$ cat src/rtl/prog_seq.sv
// prog_seq: program sequencer that produces the fetch address for the core.
// Supports absolute branches, signed relative branches, and call/return through
// a small hardware stack. It also has a fetch stall and a sticky halt state.
//
// Parameters:
//   D           program address width (PrgCtr wraps modulo 2^D)
//   OFFW        relative-branch offset width (OFFW <= D)
//   STACK_DEPTH number of return-address entries (>= 1)
// Ports:
//   Clk, Reset  clock and synchronous active-high reset
//   Stall       freeze PrgCtr and stack for this edge
//   Halt        enter HALTED (left only by Reset)
//   BranchAbs   PrgCtr <= Target
//   BranchRel   PrgCtr <= PrgCtr + sign_extend(Offset)
//   Call        push PrgCtr+1 and jump to Target
//   Ret         pop the return address into PrgCtr
//   Target      absolute destination
//   Offset      two's-complement displacement
//   PrgCtr      current fetch address (registered)
//   Halted      high while halted (registered)
//   Depth       number of valid stack entries (registered)
//   StackErr    sticky overflow/underflow flag (registered)
module prog_seq #(
  parameter int D           = 12,
  parameter int OFFW        = 8,
  parameter int STACK_DEPTH = 4
) (
  input  logic                               Clk,
  input  logic                               Reset,
  input  logic                               Stall,
  input  logic                               Halt,
  input  logic                               BranchAbs,
  input  logic                               BranchRel,
  input  logic                               Call,
  input  logic                               Ret,
  input  logic [D-1:0]                       Target,
  input  logic [OFFW-1:0]                    Offset,
  output logic [D-1:0]                       PrgCtr,
  output logic                               Halted,
  output logic [$clog2(STACK_DEPTH+1)-1:0]   Depth,
  output logic                               StackErr
);

  localparam int DW = $clog2(STACK_DEPTH + 1);

  typedef enum logic {
    RUN    = 1'b0,
    HALTED = 1'b1
  } state_t;

  state_t          state_q, state_d;
  logic [D-1:0]    pc_q, pc_d;
  logic [DW-1:0]   depth_q, depth_d;
  logic            err_q, err_d;
  logic            push_en;

  // Stack storage is deliberately not reset; only entries below depth_q are valid.
  logic [D-1:0]    stack_q [STACK_DEPTH];

  logic [D-1:0]    pc_inc;
  logic [D-1:0]    off_ext;
  logic [D-1:0]    stack_top;

  assign pc_inc  = pc_q + D'(1);
  // A signed size cast sign-extends and still works when OFFW == D.
  assign off_ext = D'($signed(Offset));

  // Top-of-stack read mux: the entry just below depth_q.
  always_comb begin
    stack_top = '0;
    for (int i = 0; i < STACK_DEPTH; i++) begin
      if (depth_q == DW'(i + 1)) stack_top = stack_q[i];
    end
  end

  // Per-entry write enables. The pushed return address is always pc_inc and is
  // written into the slot at the current depth.
  generate
    for (genvar gi = 0; gi < STACK_DEPTH; gi++) begin : g_stack
      always_ff @(posedge Clk) begin
        if (!Reset && push_en && (depth_q == DW'(gi))) begin
          stack_q[gi] <= pc_inc;
        end
      end
    end
  endgenerate

  always_ff @(posedge Clk) begin
    if (Reset) begin
      state_q <= RUN;
      pc_q    <= '0;
      depth_q <= '0;
      err_q   <= 1'b0;
    end else begin
      state_q <= state_d;
      pc_q    <= pc_d;
      depth_q <= depth_d;
      err_q   <= err_d;
    end
  end

  // Next-state logic. The if/else chain follows the strobe priority order.
  always_comb begin
    state_d = state_q;
    pc_d    = pc_q;
    depth_d = depth_q;
    err_d   = err_q;
    push_en = 1'b0;
    if (state_q == RUN) begin
      if (Halt) begin
        state_d = HALTED;
      end else if (Stall) begin
        // hold everything
      end else if (Ret) begin
        if (depth_q != '0) begin
          pc_d    = stack_top;
          depth_d = depth_q - DW'(1);
        end else begin
          err_d = 1'b1;
          pc_d  = pc_inc;
        end
      end else if (Call) begin
        if (depth_q != DW'(STACK_DEPTH)) begin
          push_en = 1'b1;
          depth_d = depth_q + DW'(1);
          pc_d    = Target;
        end else begin
          err_d = 1'b1;
          pc_d  = pc_inc;
        end
      end else if (BranchAbs) begin
        pc_d = Target;
      end else if (BranchRel) begin
        pc_d = pc_q + off_ext;
      end else begin
        pc_d = pc_inc;
      end
    end
  end

  assign PrgCtr   = pc_q;
  assign Halted   = (state_q == HALTED);
  assign Depth    = depth_q;
  assign StackErr = err_q;

endmodule

$ cat config.mk
export PLATFORM = asap7
export DESIGN_NAME = prog_seq
export DESIGN_NICKNAME = d
export VERILOG_FILES = /design/src/rtl/prog_seq.sv
export SDC_FILE = /design/constraint.sdc
export NUM_CORES = 1
export LEC_CHECK = 0
export BUFFER_PORTS_ARGS = -buffer_cell BUFx4_ASAP7_75t_R
export CAP_MARGIN = 20
export CORE_ASPECT_RATIO = 1.5
export CORE_UTILIZATION = 40
export CORNER = TC
export CTS_CLUSTER_SIZE = 12
export DETAILED_ROUTE_END_ITERATION = 8
export PLACE_DENSITY = 0.63
export SLEW_MARGIN = 20
export SYNTH_ARGS = -nofsm -noshare
export SYNTH_HDL_FRONTEND = slang
export SYNTH_SLANG_ARGS = --single-unit
export TNS_END_PERCENT = 100
$ cat constraint.sdc
# times in ps, capacitances in fF
create_clock -name Clk -period 440 [get_ports Clk]
set_clock_uncertainty 20 [all_clocks]
set_input_delay 44 -clock Clk [delete_from_list [all_inputs] [get_ports Clk]]
set_output_delay 44 -clock Clk [all_outputs]
set_load 10 [all_outputs]
==> results of run 1 <==
-- logic make-up after synthesis --
family | after synthesis | synth area share
DFF | 65 | 0.299
xor gates and xnor gates | 28 | 0.0711
buffers and inverters | 93 | 0.0796
adders and majority gates | 5 | 0.0115
and+or+nand+nor | 148 | 0.208
AOI/OAI and AO/OA | 190 | 0.330
-- final timing paths --
kind | startpoint | endpoint | slack (ps) | cells past startpoint
min | Halt | Halted | 10 | 3
min reg2reg | stack_q[0][7] | stack_q[0][7] | 45 | 2
max | PrgCtr[0] | PrgCtr[10] | 27 | 8
max reg2reg | PrgCtr[0] | PrgCtr[10] | 27 | 8
-- power groups by stage --
stage                     clock (W)  sequential [W]  combinational (W)
after floorplan                   0        0.000205          0.0000917
after global placement            0        0.000207           0.000112
after detailed placement          0        0.000207           0.000113
after CTS                  0.000147        0.000199           0.000113
after global routing       0.000153        0.000200           0.000118
final                      0.000146        0.000199           0.000114
-- synth_stat cells --
cell | count | area [µm²]
AND2x2 | 28 | 2.45
AND3x1 | 33 | 2.89
AND4x1 | 3 | 0.306
AND5x1 | 2 | 0.233
AO21x1 | 73 | 6.39
AO221x1 | 22 | 3.21
AO222x2 | 2 | 0.350
AO22x1 | 5 | 0.656
AOI211x1 | 3 | 0.525
AOI21x1 | 7 | 0.816
AOI221x1 | 1 | 0.204
AOI22x1 | 2 | 0.292
BUFx2 | 32 | 2.33
BUFx3 | 1 | 0.0875
DFFHQNx1 | 65 | 19.0
FAx1 | 1 | 0.204
INVx1 | 60 | 2.62
MAJx2 | 4 | 0.525
NAND2x1 | 25 | 2.19
NOR2x1 | 25 | 2.19
NOR3x1 | 1 | 0.160
OA211x2 | 15 | 1.75
OA21x2 | 44 | 4.49
OA22x2 | 3 | 0.437
OA33x2 | 1 | 0.146
OAI21x1 | 2 | 0.233
OAI22x1 | 10 | 1.46
OR2x2 | 7 | 0.612
OR3x1 | 20 | 1.75
OR4x1 | 2 | 0.204
OR5x1 | 2 | 0.233
XNOR2x1 | 1 | 0.175
XNOR2x2 | 22 | 3.53
XOR2x2 | 5 | 0.802
-- state kept, by name (all words and copies together) (netlist names) --
| register | flops |
|---|---|
| Depth | 3 |
| Halted | 1 |
| PrgCtr | 12 |
| StackErr | 1 |
| stack_q | 48 |
-- area by class of cell --
cell class | instances | area [µm²]
clock buffers | 16 | 2.01
fillers | 812 | 82.0
inverters | 60 | 2.64
multi-input cells | 371 | 39.4
flip-flops and latches | 65 | 19.0
well taps | 112 | 3.27
repair buffers | 62 | 6.02
-- worst reg2reg max path, stage by stage, from the launching register on --
cell and delay, ps:
DFFHQNx1 74, OR5x1 60, OR3x1 46, OR3x1 43
XNOR2x1 37, AO221x1 37, AO21x1 25, OR4x1 32
OA211x2 35
-- metrics by stage --
stage	instances	hold slack, ps	util
3_5_place_dp	667	44.7	0.454
2_1_floorplan	529	34.7	-
3_3_place_gp	667	44.6	0.454
6_report	686	10.1	0.468
4_1_cts	685	0.0364	0.468
5_1_grt	686	6.91	0.468
-- per-layer routing --
| metal | part of all wire | up-vias | GRT usage |
|---|---|---|---|
| M1 | - | 1936 | - |
| M2 | 0.36 | 2727 | 0.173 |
| M3 | 0.55 | 199 | 0.191 |
| M4 | 0.055 | 47 | 0.0159 |
| M5 | 0.030 | 0 | 0.0260 |
| M6 | 0 | 0 | 0 |
| M7 | 0 | - | 0 |
-- layout by cell type, fill, tap and decap left out, types with 4 or more instances in the layout --
cell type  netlist  layout
BUFx3            1      15
OAI22x1         10      10
AOI21x1          7       7
OR3x1           20      20
MAJx2            4       4
NAND2x1         25      25
AND3x1          33      33
XNOR2x2         22      22
INVx1           60      59
XOR2x2           5       5
AO21x1          73      73
AND2x2          28      28
OA211x2         15      15
NOR2x1          25      25
DFFHQNx1        65      65
BUFx4            0      53
BUFx2           32       6
AO22x1           5       5
OA21x2          44      44
AO221x1         22      22
OR2x2            7       7
==> impl_metrics.toml, run 1 <==
[grt]
grt_pass1_wl_mm = 2.32
grt_max_degree = 22
track_usage = 0.0845
grt_overflow_total = 0
grt_pass1_vias = 4598

[sta]
fmax_mhz = 2420
hold_viol = 0
finalSetupViolations = 0
slew_viol_final = 0
worstMarginPinSlew_ps = 132
grt_setup_unrepaired = "false"
fin_crit_sh = 0.940
slew_headroom = 0.588
setup_slack_ps = 26.6
layout_min_cycle_time_ps = 413
fin_setup_tns_ps = 0

[pwr]
netSwitchingFraction = 0.279
peakVddDrop_v = 0.00182
p_leak_nw = 68.8
powerDensity_mw_per_mm2 = 6350
combinationalPowerShare = 0.247
p_seq_frac = 0.434
p_total_w = 0.000459
p_clk_frac = 0.318
p_switching_w = 0.000128
internal_power_w = 0.000331

[yosys]
ys_seq_elements = 65
syn-cell-area_um2 = 63.4
syn_nets = 558
synth_cell_type_count = 34
synth_cells = 529
yosys_warnings = 1
synth_area_per_cell_um2 = 0.120
ys_seq_area_frac = 0.299

[worst_setup_path]
timing.critical_path.buf_inv = 0
startpoint_type = "flop"
crit_arrival_ps = 452
cp_top_family = "simple AND/OR/NAND/NOR gates"
slowest_delay_ps = 74
crit_chain = "OR5x1 > OR3x1 > OR3x1 > XNOR2x1 > AO221x1 > AO21x1 > OR4x1 > OA211x2"
cpMostUsedCell = "OR3x1"
crit_type = "flop to flop"
critPathRequiredTime_ps = 478
path_max_fanout = 7
crit_path_top_delay_cell = "DFFHQNx1"
endpoint_kind = "flop"

[floorplanning]
die_h_um = 17.4
ioPinCount = 45
coreArea_um2 = 154
die_w_um = 12.3
row_count = 56
initial_core_util = 0.411
die_area_um2 = 214

[finish]
nNetsFinal = 598
n_antenna_cell = 0
layout-drive-gt1-share = 0.366
area_growth_pct = 14.0
final_cell_area_um2 = 72.3

[route]
ant_nets = 0
totalWireLength_mm = 1.46
num_vias = 4909
first_pass_iters = 4
avgViaCountPerCell = 7.16
routed-wl-m3_um = 806
drtIter0Drc = 124
wl_per_cell_um = 2.13
wl_m2_um = 530
wl_m4_um = 81
drc = 0

[clocking]
cts.repair.resized = 0
cts_tree = "done"
clock_latency_ps = 63
cts_num_sinks = 65
cts-hold-fix-buffers = 2
numCtsBuffers = 9
cts_max_level = 3
clk_path_buf_depth = 2
cts_root_buf = "BUFx4"
post-cts-setup-buffer-count = 0
path_clk_slew_ps = 23

[placement]
place_area_um2 = 70.1
hpwlAfterDp_mm = 1.12
gp_congestion = 0.575
io_buffers = 44
dp_slack_ps = 33.5

[job]
max_cap_violations = 0

[hold_path]
hold_class = "input port to flop"

[run_status]
status = "complete, no violations"
(Power assumes the default switching activity.)
==> run 2: changes to the inputs <==
Settings changed: ABC_AREA from default to 1.
==> run 2 against run 1 <==
Synthesized area increased by 9.4%. Clock power rose by 43%. Cell count is 8.7% higher. Hold slack got worse by 4.7 ps. Non-clock buffer count shrank 7. Worst setup slack better by 23 ps. Via count grew 3.5%. Combinational power rose by 17%. Critical path depth is the same. Sequential cell count unchanged. Power up 19%. Critical path type unchanged. Critical endpoint is now stack_q[1][11]. Largest cell class unchanged.
==> impl_metrics.toml, run 2 <==
[run_status]
status = "complete, no violations"

[grt]
grt_pass1_wl_mm = 2.47
grt_overflow_total = 0
track_usage = 0.0846
grt_pass1_vias = 4818
grt_max_degree = 19

[floorplanning]
initial_core_util = 0.407
coreArea_um2 = 170
row_count = 59
die_h_um = 18.1
die_area_um2 = 231
die_w_um = 12.8
ioPinCount = 45

[route]
first_pass_iters = 4
num_vias = 5079
avgViaCountPerCell = 6.81
totalWireLength_mm = 1.57
drtIter0Drc = 120
wl_per_cell_um = 2.10
drc = 0
ant_nets = 0

[finish]
final_common_cell = "AO21x1"
final_cell_area_um2 = 78.1
layout-drive-gt1-share = 0.255
area_growth_pct = 12.7
largest_register_ffs = 48
regArea_um2 = 19.0
final_cell_mix = "91 x AO21x1, 74 x INVx1, 65 x DFFHQNx1"
n_antenna_cell = 0
largest_register = "stack_q"
num-fill-cells = 893
multi_input_area_um2 = 43.3
nNetsFinal = 652

[clocking]
clock_latency_ps = 64
cts_root_buf = "BUFx4"
post-cts-setup-buffer-count = 0
cts.repair.resized = 0
numCtsBuffers = 9
cts-hold-fix-buffers = 3
cts_tree = "done"
cts_max_level = 3
path_clk_slew_ps = 25
clk_path_buf_depth = 2
cts_num_sinks = 65

[pwr]
netSwitchingFraction = 0.293
p_clk_frac = 0.381
peakVddDrop_v = 0.00303
p_leak_nw = 70.2
p_switching_w = 0.000160
p_seq_frac = 0.376
combinationalPowerShare = 0.243
internal_power_w = 0.000387
powerDensity_mw_per_mm2 = 7000

[yosys]
netlist.area_leader.share = 0.273
async_reset_ff_frac = 0
syn_nets = 619
yosys_warnings = 1
dominantRegCellSynth = "DFFHQNx1"
ys_top_cells_by_count = "91 x AO21x1, 74 x INVx1, 65 x DFFHQNx1, 56 x NOR2x1, 44 x NAND2x1"
syn-cell-area_um2 = 69.4
synth_area_per_cell_um2 = 0.118
yosysMostFrequentCell = "AO21x1"
ys_seq_area_frac = 0.273
synth_cells = 590
yosys.area.top_type = "DFFHQNx1"
synth_cell_type_count = 41
synth.top_cells.by_area = "DFFHQNx1 27%, AO21x1 11%, NOR2x1 7.1%, OAI21x1 6.7%, NAND2x1 5.5%"
ys_seq_elements = 65

[job]
max_cap_violations = 0

[worst_setup_path]
crit_arrival_ps = 423
startpoint_type = "flop"
timing.critical_path.buf_inv = 3
crit_type = "flop to flop"
endpoint_kind = "flop"
critPathRequiredTime_ps = 472
cp_top_family = "simple AND/OR/NAND/NOR gates"
path_max_fanout = 18
slowest_delay_ps = 100
crit_chain = "INVx8 > AND3x4 > INVx5 > AND5x2 > AND2x4 > INVx2 > NOR2x1 > AO21x1"
crit_path_top_delay_cell = "DFFHQNx1"

[sta]
fin_crit_sh = 0.888
layout_min_cycle_time_ps = 391
slew_viol_final = 0
finalSetupViolations = 0
hold_viol = 0
fmax_mhz = 2560
worstMarginPinSlew_ps = 153
grt_setup_unrepaired = "false"
fin_setup_tns_ps = 0
slew_headroom = 0.522

[placement]
place_area_um2 = 74.9
hpwlAfterDp_mm = 1.27
io_buffers = 44
gp_congestion = 0.579

[hold_path]
hold_class = "input port to flop"
[run 2: worst register-to-register path, stage by stage, from the launching register on]
cell and delay [ps]:
DFFHQNx1 100, INVx8 21, AND3x4 42, INVx5 30, AND5x2 66, AND2x4 40, INVx2 24, NOR2x1 19
AO21x1 19
[run 2: routing by layer]
| layer | wire, µm | global-route usage | vias up |
|---|---|---|---|
| M6 | 0 | 0 | 0 |
| M2 | 534 | 0.163 | 2781 |
| M5 | 45 | 0.0222 | 0 |
| M7 | 0 | 0 | - |
| M3 | 912 | 0.206 | 229 |
| M4 | 77 | 0.0127 | 44 |
| M1 | - | - | 2025 |
[run 2: final cells by class]
class | count | area share
Clock buffer | 15 | 0.0371
Clock inverter | 1 | 0.00149
Inverter | 85 | 0.0517
Multi-Input combinational cell | 407 | 0.554
Sequential cell | 65 | 0.243
Tap cell | 118 | 0.0440
Timing Repair Buffer | 55 | 0.0692
[run 2: logic make-up (layout without fill, tap and decap cells)]
| group | Yosys count | in the layout | share of synthesized area |
|---|---|---|---|
| AO/OA/AOI/OAI | 214 | 214 | 0.325 |
| adder cells (fa/ha/maj) | 1 | 1 | 0.00294 |
| flip-flops | 65 | 65 | 0.273 |
| XOR/XNOR | 24 | 24 | 0.0555 |
| buffers and inverters | 118 | 156 | 0.103 |
| AND/OR/NAND/NOR | 168 | 168 | 0.240 |
[run 2: worst paths after layout]
check / startpoint / endpoint / slack, ps / cells past startpoint
setup / recovery: Depth[2] / stack_q[1][11] / 49 / 8
hold / removal: Halt / Halted / 5 / 3
setup reg to reg: Depth[2] / stack_q[1][11] / 49 / 8
hold reg to reg: stack_q[1][2] / stack_q[1][2] / 45 / 2
[run 2: power by group through the flow]
stage,registers [W],clock network [W],logic (W)
after floorplan,0.000207,0,0.000115
after global placement,0.000213,0,0.000132
after detailed placement,0.000213,0,0.000132
after CTS,0.000206,0.000209,0.000133
after global routing,0.000206,0.000215,0.000139
final,0.000206,0.000209,0.000133
[run 2: per-stage QoR]
stage	total power, W	setup WS (ps)	utilization	hold WS [ps]	std cells
2_1_floorplan	0.000323	55.3	-	33.2	590
3_3_place_gp	0.000345	55.6	0.440	44.4	727
3_5_place_dp	0.000345	54.5	0.440	44.4	727
4_1_cts	0.000548	54.4	0.459	4.41	746
5_1_grt	0.000560	40.2	0.459	3.03	746
6_report	0.000547	49.2	0.459	5.39	746
==> run 3: changes to the inputs <==
Settings changed: PLACE_DENSITY 0.63 to 0.59.
==> run 3 against run 2 <==
Hold slack got worse by 2.4 ps. Global-route usage rose by 0.078 points. Maximum frequency rose by 3.4%. Largest power group is now sequential cells. Core utilization shrank 0.48 points. Critical path depth is the same. Critical path type unchanged.
==> impl_metrics.toml, run 3 (synthesis results as in run 2) <==
[run_status]
status = "complete, no violations"

[placement]
hpwlAfterDp_mm = 1.25
place_inst = 728
io_buffers = 44
gp_congestion = 0.544

[floorplanning]
die_area_um2 = 231
die_h_um = 18.1
die_w_um = 12.8
row_count = 59
initial_core_util = 0.407
ioPinCount = 45
coreArea_um2 = 170

[grt]
grtUsagem3 = 0.203
grt_overflow_total = 0
track_usage = 0.0853
busiest_layer = "M3"
gr-usage-m2 = 0.171
grt_pass1_wl_mm = 2.48
grt_pass1_vias = 4898
grt_max_degree = 19
use_m4 = 0.00978

[sta]
slew_viol_final = 0
worstMarginPinSlew_ps = 140
layout_min_cycle_time_ps = 378
finalSetupViolations = 0
fin_setup_tns_ps = 0
fmax_mhz = 2640
fin_crit_sh = 0.859
whs_ps = 2.98
hold_viol = 0
slew_headroom = 0.562
grt_setup_unrepaired = "false"

[pwr]
p_leak_nw = 68.9
p_total_w = 0.000499
peakVddDrop_v = 0.00183
powerDensity_mw_per_mm2 = 6450

[clocking]
cts_num_sinks = 65
clock_latency_ps = 63
clk_path_buf_depth = 2
numCtsBuffers = 9
cts_tree = "done"
cts_root_buf = "BUFx4"
path_clk_slew_ps = 24
cts_max_level = 3

[route]
first_pass_iters = 4
wl_per_cell_um = 2.12
avgViaCountPerCell = 6.83
drtIter0Drc = 49
ant_nets = 0
totalWireLength_mm = 1.58
drc = 0
num_vias = 5098

[finish]
nNetsFinal = 652
largest_register = "stack_q"
final_cell_mix = "91 x AO21x1, 74 x INVx1, 65 x DFFHQNx1"
utilization = 0.454
final_common_cell = "AO21x1"
regArea_um2 = 19.0
largest_register_ffs = 48
area_growth_pct = 11.5
multi_input_area_um2 = 43.3
final-instance-count-excl-fill = 746
layout-drive-gt1-share = 0.255
num-fill-cells = 909
n_antenna_cell = 0

[hold_path]
min_to = "PrgCtr[2]"
worstHoldPathCells = 3
hold_class = "input port to flop"
hold_start = "Ret"

[worst_setup_path]
crit_type = "flop to flop"
r2r_slack_ps = 62
crit_arrival_ps = 408
path_max_fanout = 17
endpoint_kind = "flop"
reg2reg_to = "stack_q[3][11]"
startpoint_type = "flop"
critPathRequiredTime_ps = 470
r2r-start = "Depth[2]"
reg2reg_depth = 8

[job]
max_cap_violations = 0
[run 3: per-stage QoR]
stage,instance area (µm²),setup slack (ps)
after floorplan,69.4,55.3
after global placement,75.0,71.3
after detailed placement,75.0,68.8
after CTS,77.3,67.1
after global routing,77.3,50.8
final,77.3,61.9
[run 3: repair_timing]
item	in CTS	in global routing
setup buffers	0	0
hold buffers	2	0
gates resized for setup	0	0
endpoints found under the hold margin	5	0
[run 3: cell type report]
| cell class | instances | share of cell area |
|---|---|---|
| sequential | 65 | 0.245 |
| clock buffer | 14 | 0.0264 |
| clock inverter | 2 | 0.00189 |
| multi-input combinational | 407 | 0.560 |
| inverter | 85 | 0.0522 |
| tap | 118 | 0.0445 |
| timing repair buffer | 55 | 0.0701 |
[run 3: worst max path at each step]
stage | startpoint | endpoint | cells past startpoint
global route | Depth[2] | stack_q[3][11] | 8
floorplan | PrgCtr[1] | PrgCtr[6] | 10
finish | Depth[2] | stack_q[3][11] | 8
global placement | Depth[2] | stack_q[3][11] | 8
detailed placement | Depth[2] | stack_q[3][11] | 8
CTS | Depth[2] | stack_q[3][11] | 8
[run 3: worst max-delay path: stages (launching register included)]
cell and delay [ps]:
DFFHQNx1 96, INVx8 19, AND3x4 41, INVx5 12
AND5x2 65, AND2x4 48, INVx2 22, NOR2x1 13
AO21x1 17
[run 3: power breakdown]
group / switching, W / internal [W] / total, W
sequential: 0.0000118 / 0.000194 / 0.000206
combinational: 0.0000769 / 0.0000560 / 0.000133
clock: 0.0000679 / 0.0000916 / 0.000160
[run 3: per-layer routing]
layer / up-vias / wire length, µm
M7: - / 0
M6: 0 / 0
M5: 0 / 47
M4: 44 / 87
M3: 235 / 900
M2: 2794 / 547
M1: 2025 / -
